$ cat src/rtl/uart_audio_packetizer.sv
// uart_audio_packetizer: decimates and frames multi-channel audio samples,
// buffers whole frames and streams them out on an 8N1 UART line.
module uart_audio_packetizer #(
    parameter int         NUM_CH       = 4,
    parameter int         SAMPLE_W     = 24,
    parameter int         OUT_BYTES    = 2,
    parameter int         FIFO_DEPTH   = 4,
    parameter int         CLKS_PER_BIT = 109,
    parameter logic [7:0] SYNC_BYTE    = 8'hA5,
    localparam int        CSW = (NUM_CH > 1) ? $clog2(NUM_CH) : 1
) (
    input  logic                       clk_in,
    input  logic                       rst_n_in,
    input  logic [NUM_CH*SAMPLE_W-1:0] sample_in,
    input  logic                       sample_valid_in,
    input  logic                       enable_in,
    input  logic [1:0]                 mode_in,
    input  logic [CSW-1:0]             chan_sel_in,
    input  logic [3:0]                 decim_in,
    output logic                       tx_out,
    output logic                       busy_out,
    output logic                       overflow_out,
    output logic [15:0]                frame_count_out
);

    localparam int W   = OUT_BYTES * 8;
    localparam int CW  = $clog2(NUM_CH + 1);
    localparam int AW  = (FIFO_DEPTH > 1) ? $clog2(FIFO_DEPTH) : 1;
    localparam int BW  = (CLKS_PER_BIT > 1) ? $clog2(CLKS_PER_BIT) : 1;
    localparam int WIW = (NUM_CH > 1) ? $clog2(NUM_CH) : 1;
    localparam int BSW = (OUT_BYTES > 1) ? $clog2(OUT_BYTES) : 1;

    typedef enum logic [1:0] {IDLE, SYNC, DATA} state_t;

    logic [1:0]            rst_sync;
    logic                  rst_n;
    logic [3:0]            dec_cnt;
    logic                  accept;
    logic [CSW-1:0]        sel;
    logic [NUM_CH*W-1:0]   new_words;
    logic [CW-1:0]         new_cnt;
    logic [NUM_CH*W-1:0]   fifo_words [FIFO_DEPTH];
    logic [CW-1:0]         fifo_cnt [FIFO_DEPTH];
    logic [AW-1:0]         wr_ptr;
    logic [AW-1:0]         rd_ptr;
    logic [AW:0]           level;
    logic                  empty;
    logic                  full;
    logic                  push;
    logic                  pop;
    state_t                state;
    state_t                state_nxt;
    logic [NUM_CH*W-1:0]   cur_words;
    logic [CW-1:0]         cur_cnt;
    logic [WIW-1:0]        word_idx;
    logic [BSW-1:0]        byte_sel;
    logic [WIW-1:0]        nx_word;
    logic [BSW-1:0]        nx_sel;
    logic [7:0]            nx_byte;
    logic [9:0]            shreg;
    logic [BW-1:0]         clk_cnt;
    logic [3:0]            bit_cnt;
    logic                  bit_end;
    logic                  byte_done;
    logic                  last_byte;
    logic                  unused_bits;

    assign unused_bits = ^sample_in;

    // Reset asserts asynchronously, releases on a clock edge.
    always_ff @(posedge clk_in or negedge rst_n_in) begin
        if (!rst_n_in) rst_sync <= '0;
        else           rst_sync <= {rst_sync[0], 1'b1};
    end

    assign rst_n = rst_sync[1];

    assign accept = enable_in && sample_valid_in && (dec_cnt == 4'd0);

    // Decimation counter: cleared while disabled, wraps at decim_in.
    always_ff @(posedge clk_in or negedge rst_n) begin
        if (!rst_n) begin
            dec_cnt <= '0;
        end else if (!enable_in) begin
            dec_cnt <= '0;
        end else if (sample_valid_in) begin
            if (dec_cnt >= decim_in) dec_cnt <= '0;
            else                     dec_cnt <= dec_cnt + 4'd1;
        end
    end

    // Build the candidate frame from the current inputs.
    always_comb begin
        new_words = '0;
        new_cnt   = CW'(NUM_CH);
        sel       = '0;
        if (int'(chan_sel_in) < NUM_CH) sel = chan_sel_in;
        unique case (mode_in)
            2'd0: begin
                new_words[W-1:0] =
                    sample_in[int'(sel)*SAMPLE_W + SAMPLE_W - W +: W];
                new_cnt = CW'(1);
            end
            2'd2: begin
                for (int k = 0; k < NUM_CH; k++)
                    new_words[k*W +: W] = W'(int'(frame_count_out) + k);
            end
            default: begin
                for (int k = 0; k < NUM_CH; k++)
                    new_words[k*W +: W] =
                        sample_in[k*SAMPLE_W + SAMPLE_W - W +: W];
            end
        endcase
    end

    assign empty    = (level == '0);
    assign full     = (level == (AW+1)'(FIFO_DEPTH));
    assign push     = accept && (!full || pop);
    assign busy_out = !empty || (state != IDLE);

    // Frame storage; no reset needed, occupancy tracks validity.
    always_ff @(posedge clk_in) begin
        if (push) begin
            fifo_words[wr_ptr] <= new_words;
            fifo_cnt[wr_ptr]   <= new_cnt;
        end
    end

    // FIFO pointers, occupancy, drop flag and accepted-frame count.
    always_ff @(posedge clk_in or negedge rst_n) begin
        if (!rst_n) begin
            wr_ptr          <= '0;
            rd_ptr          <= '0;
            level           <= '0;
            overflow_out    <= 1'b0;
            frame_count_out <= '0;
        end else begin
            if (push) begin
                wr_ptr          <= wr_ptr + AW'(1);
                frame_count_out <= frame_count_out + 16'd1;
            end
            if (accept && !push) overflow_out <= 1'b1;
            if (pop) rd_ptr <= rd_ptr + AW'(1);
            unique case ({push, pop})
                2'b10:   level <= level + (AW+1)'(1);
                2'b01:   level <= level - (AW+1)'(1);
                default: level <= level;
            endcase
        end
    end

    assign bit_end   = (clk_cnt == BW'(CLKS_PER_BIT - 1));
    assign byte_done = bit_end && (bit_cnt == 4'd9);
    assign last_byte = (int'(word_idx) == int'(cur_cnt) - 1) &&
                       (byte_sel == '0);

    // Serialiser state register.
    always_ff @(posedge clk_in or negedge rst_n) begin
        if (!rst_n) state <= IDLE;
        else        state <= state_nxt;
    end

    // Serialiser next state and FIFO pop.
    always_comb begin
        state_nxt = state;
        pop       = 1'b0;
        unique case (state)
            IDLE: begin
                if (!empty) begin
                    pop       = 1'b1;
                    state_nxt = SYNC;
                end
            end
            SYNC: if (byte_done) state_nxt = DATA;
            DATA: if (byte_done && last_byte) state_nxt = IDLE;
            default: state_nxt = IDLE;
        endcase
    end

    // Index of the next data byte: MSB byte first within each word.
    always_comb begin
        nx_word = word_idx;
        nx_sel  = byte_sel;
        if (state == DATA) begin
            if (byte_sel == '0) begin
                nx_sel  = BSW'(OUT_BYTES - 1);
                nx_word = word_idx + WIW'(1);
            end else begin
                nx_sel = byte_sel - BSW'(1);
            end
        end
        nx_byte = cur_words[int'(nx_word)*W + int'(nx_sel)*8 +: 8];
    end

    // Bit timing and shift register; tx_out is the register LSB.
    always_ff @(posedge clk_in or negedge rst_n) begin
        if (!rst_n) begin
            cur_words <= '0;
            cur_cnt   <= '0;
            word_idx  <= '0;
            byte_sel  <= '0;
            shreg     <= '1;
            clk_cnt   <= '0;
            bit_cnt   <= '0;
        end else if (pop) begin
            cur_words <= fifo_words[rd_ptr];
            cur_cnt   <= fifo_cnt[rd_ptr];
            word_idx  <= '0;
            byte_sel  <= BSW'(OUT_BYTES - 1);
            shreg     <= {1'b1, SYNC_BYTE, 1'b0};
            clk_cnt   <= '0;
            bit_cnt   <= '0;
        end else if (state != IDLE) begin
            if (!bit_end) begin
                clk_cnt <= clk_cnt + BW'(1);
            end else begin
                clk_cnt <= '0;
                if (bit_cnt != 4'd9) begin
                    bit_cnt <= bit_cnt + 4'd1;
                    shreg   <= {1'b1, shreg[9:1]};
                end else begin
                    bit_cnt <= '0;
                    if (state == DATA && last_byte) begin
                        shreg <= '1;
                    end else begin
                        word_idx <= nx_word;
                        byte_sel <= nx_sel;
                        shreg    <= {1'b1, nx_byte, 1'b0};
                    end
                end
            end
        end
    end

    assign tx_out = shreg[0];

endmodule

$ cat config.mk
export PLATFORM = asap7
export DESIGN_NAME = uart_audio_packetizer
export DESIGN_NICKNAME = d
export VERILOG_FILES = /design/src/rtl/uart_audio_packetizer.sv
export SDC_FILE = /design/constraint.sdc
export NUM_CORES = 1
export LEC_CHECK = 0
export ABC_AREA = 0
export BUFFER_PORTS_ARGS = -buffer_cell BUFx3_ASAP7_75t_R
export CORE_MARGIN = 3
export CORE_UTILIZATION = 35
export CORNER = BC
export DETAILED_ROUTE_END_ITERATION = 10
export PLACE_DENSITY_LB_ADDON = 0.08
export SKIP_LAST_GASP = 1
export SYNTH_ARGS = -nofsm -noshare
export SYNTH_HDL_FRONTEND = slang
export SYNTH_SLANG_ARGS = --single-unit
export TNS_END_PERCENT = 5
$ cat constraint.sdc
# times in ps, capacitances in fF
create_clock -name clk_in -period 515 [get_ports clk_in]
set_input_delay 128.75 -clock clk_in [delete_from_list [all_inputs] [get_ports clk_in]]
set_output_delay 128.75 -clock clk_in [all_outputs]
set_load 1 [all_outputs]
==> results of run 1 <==
==> registers in the layout, indices dropped and copies added, names as in the netlist, 3 cells and up <==
signal and flops:
level 3, fifo_words 256, shreg 9, cur_words 64, fifo_cnt 8, frame_count_out 16, bit_cnt 4, clk_cnt 7
dec_cnt 4
==> routing by layer <==
layer | GRT usage | vias up | routed length, µm
M1 | - | 7671 | -
M2 | 0.1877 | 11760 | 3484
M3 | 0.1484 | 832 | 3752
M4 | 0.01929 | 80 | 601
M5 | 0.006841 | 0 | 80
M6 | 0 | 0 | 0
M7 | 0 | - | 0
==> power breakdown <==
group	total, mW	switching, mW	leakage, nW	internal, mW
sequential	2.14	0.339	52.8	1.80
combinational	1.40	0.542	137	0.860
clock	0.909	0.432	9.14	0.477
==> worst paths after layout <==
kind	cells past startpoint	slack, ps	end
worst max-delay path	8	153	fifo_words[1][25]$_DFFE_PP_
worst min-delay path	1	32	rst_sync[1]$_DFF_PN0_
worst max register to register	8	153	fifo_words[1][25]$_DFFE_PP_
worst min register to register	1	32	rst_sync[1]$_DFF_PN0_
max in group asynchronous	2	340	cur_words[14]$_DFFE_PN0P_
min in group asynchronous	1	42	rst_sync[1]$_DFF_PN0_
==> metrics by stage <==
stage               instances    util  worst slack (ps)  instance area [µm²]  hold slack (ps)
finish                   2613  0.3813             152.8                316.5            31.76
detailed placement       2571  0.3700             100.5                307.0            32.54
floorplan                2359       -             155.8                300.7            30.83
global route             2613  0.3813             141.2                316.5            32.79
CTS                      2613  0.3813             150.5                316.5            32.56
global placement         2571  0.3700             100.5                307.0            31.82
==> final cells by class <==
type                            count  area (µm²)  area share
Clock buffer                       30       8.427     0.02663
Tie cell                          122       5.336     0.01686
Timing Repair Buffer              125       11.75     0.03713
Multi-Input combinational cell   1473       150.6      0.4757
Clock inverter                     12       1.021    0.003225
Sequential cell                   385       122.9      0.3882
Inverter                          200       8.792     0.02778
Tap cell                          266       7.757     0.02451
==> Yosys cell counts (2+ instances only) <==
cell type,count
OR3x2,2
AO32x1,32
BUFx4f,3
OR4x2,2
BUFx2,171
DFFASRHQNx1,121
INVx1,200
OR3x1,52
AND4x1,8
OAI21x1,43
BUFx6f,2
AO21x1,139
OA22x2,8
DFFHQNx1,264
AO221x1,20
AOI21x1,92
AO22x1,31
NAND2x1,329
XNOR2x2,34
AOI22x1,5
OA211x2,151
AOI211x1,16
XOR2x2,3
BUFx3,3
AND3x1,40
AND2x2,130
NOR2x1,37
OA21x2,257
OR4x1,9
OR2x2,23
==> cells by family after synthesis <==
family / count (synthesis) / synth area share
AOI/OAI and AO/OA: 799 / 0.2982
and+or+nand+nor: 636 / 0.1902
DFF: 385 / 0.4159
buffers and inverters: 379 / 0.07488
xor gates and xnor gates: 38 / 0.02068
other: 1 / 0.0001481
==> summary.md, run 1 <==
| Metric | Value |
|---|---|
| Via density | `7.787` |
| # setup viols final | `0` |
| Crit path DAT | `423 ps` |
| Total power draw | `4.452 mW` |
| Ratio of cells with drive above 1 in the final layout | `0.3357` |
| Antenna Cells | `0` |
| Crit path buffers/inverters | `2` |
| Maximum clock rate | `approximately 2.8 GHz` |
| Die W | `approximately 35 µm` |
| Hold Buf Count CTS | `0` |
| Seq cells post-synth | `between 300 and 400` |
| H-tree depth | `1` |
| Num CTS Buffers | `23` |
| Root buf cell | `BUFx8` |
| Num Clock Sinks | `385` |
| TNS Setup | `0 ps` |
| DRT Pass-1 Iters | `4` |
| Final nets | `2438` |
| Die area | `1229 µm²` |
| Share of the yosys chip area belonging to registers | `0.4159` |
| CTS tree | `done` |
| Critical path endpoint category | `flip-flop` |
| Vias in the first global route | `approximately 17000` |
| Detailed-route DRC error count | `0` |
| DR iter-0 viols | `around 390` |
| WS Path Type | `reg -> reg` |
| Worst Hold Class | `reg -> reg` |
| Leakage dissipation | `199.5 nW` |
| CTS Buffer Depth | `3` |
| CP max stage cell | `OR3x4` |
| Min-delay src | `rst_sync[0]$_DFF_PN0_` |
| Synth top area cells | `DFFHQNx1, DFFASRHQNx1, NAND2x1` |
| Initial Util | `0.3559` |
| RSZ-0062 raised after global routing | `no` |
| Leading area contributor after synthesis | `DFFHQNx1` |
| P&R area growth vs syn | `7.142%` |
| Max-Cap Viols | `0` |
| Status | `completed` |
| WL final | `7918 µm` |
| Top delay family on crit path | `simple AND/OR/NAND/NOR gates` |
| Final Wtd Congestion | `0.5669` |
| Core area | `829.9 µm²` |
| Die height | `35.05 µm` |
| Post-route minimum period | `between 300 and 400 ps` |
| Synth unique cells | `41` |
| Avg Cell Area, Syn | `about 0.13 µm²` |
| Wire per inst | `3.030 µm` |
| Top FF cell, synth | `DFFHQNx1` |
| GRT overflow | `0` |
| Post-DRT Antenna Nets | `0` |
| Skew final | `about 11 ps` |
| Asr flop ratio synth | `0.3143` |
| Crit-path cells | `BUFx3 -> AND2x2 -> OR3x1 -> NAND2x1 -> OR3x4 -> BUFx6f -> NAND2x1 -> OA21x2` |
| WP data required | `575 ps` |
| Cell Rows | `106` |
| Hold Vio Cnt, Final | `0` |
| I/O Pins | `approximately 130` |
| First-pass GRT wire length | `11480 µm` |
| Fill count | `4165` |
| Largest stage delay, worst path | `72 ps` |
| Max-slew headroom | `0.2134` |
| Max-slew violation count | `0` |
| CP Max Fanout | `47` |
| Synth top area share | `0.2606` |
| Synthesized area | `295.4 µm²` |
| Vias | `20350` |
| Largest net degree at the start of global routing | `between 90 and 100` |
| Peak supply drop | `0.004192 V` |
| Least-Margin Pin Slew | `251.7 ps` |
| Clock latency on the worst-skew pair | `75 ps` |
| Post_cts resized | `0` |
| GRT Overall Usage | `0.07495` |
| DP HPWL | `5590 µm` |
| Critical Path Source | `state[0]$_DFFE_PN0P_` |
| Syn. warnings | `1` |
| Critical Path Source Type | `flip-flop` |
| Setup Buffers After CTS | `0` |
| Post-synthesis cell count | `2238` |
| CP dominant cell by count | `NAND2x1` |
| Most common cell after layout, fill and taps aside | `NAND2x1` |
| Worst-path clk slew | `15 ps` |
| Final Cycle Share | `0.7032` |
| R2r startpoint | `state[0]$_DFFE_PN0P_` |
| Most frequent cells in the layout | `NAND2x1, DFFHQNx1, OA21x2, INVx1, OA211x2` |
| Port Buf Inserts | `94` |
| PwrDens | `14070 nW/µm²` |
No activity file was read; power rests on OpenSTA's default activity.
==> run 2: changes to the inputs <==
==> constraint.sdc (replaced) <==
# times in ps, capacitances in fF
create_clock -name clk_in -period 300 [get_ports clk_in]
set_input_delay 75 -clock clk_in [delete_from_list [all_inputs] [get_ports clk_in]]
set_output_delay 75 -clock clk_in [all_outputs]
set_load 1 [all_outputs]
==> summary.md, run 2 (same netlist as run 1, synthesis figures left out) <==
| Metric | Value |
|---|---|
| Status | `completed (unchanged)` |
| Num Clock Sinks | `385 (unchanged)` |
| Port Buf Inserts | `94 (unchanged)` |
| CTS tree | `done (unchanged)` |
| H-tree depth | `1 (unchanged)` |
| Post-route minimum period | `287.2 ps` |
| Die area | `1229 µm² (unchanged)` |
| PwrDens | `23950 nW/µm² (was 14070 nW/µm²)` |
| NetSw | `2.272 mW (was 1.313 mW)` |
| Logic gate share of total power | `0.327 (was 0.315)` |
| Final hold slack | `9.914 ps (was 31.76 ps)` |
| GRT M3 Usage | `0.1471 (was 0.1484)` |
| Via density | `7.674 (was 7.787)` |
| CP Max Fanout | `6 (was 47)` |
| Clock latency on the worst-skew pair | `77 ps (was 75 ps)` |
| Initial Util | `0.3559 (unchanged)` |
| Routing usage on M4 | `0.01988 (was 0.01929)` |
| Final Wtd Congestion | `0.5709 (was 0.5669)` |
| Core area | `829.9 µm² (unchanged)` |
| DP HPWL | `5814 µm (was 5590 µm)` |
| Crit path DAT | `212 ps (was 423 ps)` |
| Post-DRT Antenna Nets | `0 (unchanged)` |
| Die height | `35.05 µm (unchanged)` |
| Worst Hold Class | `in -> async (was reg -> reg)` |
| Detailed-route DRC error count | `0 (unchanged)` |
| Crit-path cells | `AND3x1 -> AND2x2 -> INVx1 -> BUFx3 (was BUFx3 -> AND2x2 -> OR3x1 -> NAND2x1 -> OR3x4 -> BUFx6f -> NAND2x1 -> OA21x2)` |
| Die W | `35.05 µm (unchanged)` |
| Largest regs | `fifo_words: 256 flops, cur_words: 64 flops, frame_count_out: 16 flops (unchanged)` |
| Wire per inst | `2.946 µm (was 3.030 µm)` |
| Busiest grt layer | `M2 (unchanged)` |
| Net Sw Frac | `0.2930 (was 0.2950)` |
| Largest net degree at the start of global routing | `69 (was 98)` |
| P&R area growth vs syn | `9.630% (was 7.142%)` |
| Ratio of cells with drive above 1 in the final layout | `0.3547 (was 0.3357)` |
| Biggest register | `fifo_words (unchanged)` |
| Root buf cell | `BUFx8 (unchanged)` |
| Critical path endpoint category | `primary output (was flip-flop)` |
| Max-slew headroom | `0.4943 (was 0.2134)` |
| Most frequent cells in the layout | `NAND2x1, DFFHQNx1, OA21x2, INVx1, BUFx3 (was NAND2x1, DFFHQNx1, OA21x2, INVx1, OA211x2)` |
| Most common cell after layout, fill and taps aside | `NAND2x1 (unchanged)` |
| Vias | `20580 (was 20350)` |
| M2 Resource Use GR | `0.1839 (was 0.1877)` |
| P_int | `5.483 mW (was 3.138 mW)` |
| GRT Overall Usage | `0.07424 (was 0.07495)` |
| I/O Pins | `127 (unchanged)` |
| WS Path Type | `reg -> out (was reg -> reg)` |
| Antenna Cells | `0 (unchanged)` |
| Final nets | `2507 (was 2438)` |
| Max FFs per register | `256 (unchanged)` |
| Worst-path clk slew | `15 ps (about the same)` |
| CP max stage cell | `DFFASRHQNx1 (was OR3x4)` |
| Critical Path Source Type | `flip-flop (unchanged)` |
| DRT Pass-1 Iters | `6 (was 4)` |
| Maximum clock rate | `3.482 GHz` |
| Final Cycle Share | `0.9574` |
| Top delay family on crit path | `flip-flops (was simple AND/OR/NAND/NOR gates)` |
| Skew final | `11.31 ps (was 10.95 ps)` |
| WP data required | `225 ps (was 575 ps)` |
| Num CTS Buffers | `23 (unchanged)` |
| Reg power frac | `0.465 (was 0.481)` |
| Max-Cap Viols | `0 (unchanged)` |
| Max-slew violation count | `0 (unchanged)` |
| RSZ-0062 raised after global routing | `no (unchanged)` |
| Largest stage delay, worst path | `56 ps (was 72 ps)` |
| Peak supply drop | `0.007482 V (was 0.004192 V)` |
| Leakage dissipation | `209.9 nW (was 199.5 nW)` |
| GRT overflow | `0 (unchanged)` |
| CTS Buffer Depth | `3 (unchanged)` |
| Clock power share | `0.208 (was 0.204)` |
| Least-Margin Pin Slew | `161.8 ps (was 251.7 ps)` |
| Hold Vio Cnt, Final | `0 (unchanged)` |
| DR iter-0 viols | `336 (was 392)` |
| First-pass GRT wire length | `11370 µm (was 11480 µm)` |
| # setup viols final | `0 (unchanged)` |
| WL final | `7901 µm (was 7918 µm)` |
| Cell Rows | `106 (unchanged)` |
| TNS Setup | `0 ps (unchanged)` |
| Crit path buffers/inverters | `2 (unchanged)` |
| Vias in the first global route | `17540 (was 17390)` |
## run 2: layer usage
layer  wire length, µm  vias up
M3                3719      903
M7                   0        -
M6                   0        0
M1                   -     7808
M2                3470    11780
M4                 596       90
M5                 114        0
## run 2: power by group through the flow
stage | Sequential, mW | Clock [mW] | Combinational [mW]
after floorplan | 3.61 | 0 | 2.27
after global placement | 3.67 | 0 | 2.50
after detailed placement | 3.68 | 0 | 2.51
after CTS | 3.61 | 1.64 | 2.54
after global routing | 3.64 | 1.69 | 2.66
final | 3.61 | 1.61 | 2.54
## run 2: what timing repair did
item,in CTS,in global routing
hold buffers,2,0
endpoints found under the setup margin,1,0
hold endpoints to repair,2,0
setup buffers,2,0
gates resized for setup,0,0
## run 2: path summary, 6_finish.rpt
kind / cells past startpoint / slack, ps / startpoint / endpoint
worst min-delay path: 3 / 10 / rst_n_in / rst_sync[0]$_DFF_PN0_
max in group asynchronous: 2 / 147 / rst_sync[1]$_DFF_PN0_ / shreg[0]$_DFFE_PN1P_
worst max register to register: 7 / 35 / dec_cnt[2]$_DFFE_PN0P_ / fifo_words[2][16]$_DFFE_PP_
worst min register to register: 1 / 32 / rst_sync[0]$_DFF_PN0_ / rst_sync[1]$_DFF_PN0_
worst max-delay path: 4 / 13 / level[2]$_DFFE_PN0P_ / busy_out
min in group clk_in: 3 / 24 / sample_valid_in / dec_cnt[0]$_DFFE_PN0P_
## run 2: cell type report
cell class | count | area, µm²
inverter | 200 | 8.792
multi-input combinational | 1473 | 150.6
timing repair buffer | 194 | 18.46
tap | 266 | 7.757
fill | 4094 | 506.1
sequential | 385 | 122.9
clock buffer | 32 | 8.967
clock inverter | 10 | 1.123
tie | 122 | 5.336
## run 2: per-stage QoR
step	instances	utilization	cell area [µm²]	setup slack [ps]	total power, mW
after global routing	2682	0.3902	323.8	0.9103	7.992
after floorplan	2359	-	300.7	36.21	5.883
final	2682	0.3902	323.8	12.77	7.756
after CTS	2682	0.3902	323.8	7.197	7.787
after global placement	2636	0.3777	313.4	5.755	6.169
after detailed placement	2636	0.3777	313.4	6.877	6.188
## run 2: tightest hold or removal path, stage by stage
cell	delay, ps
BUFx2	10
BUFx3	11
BUFx2	13
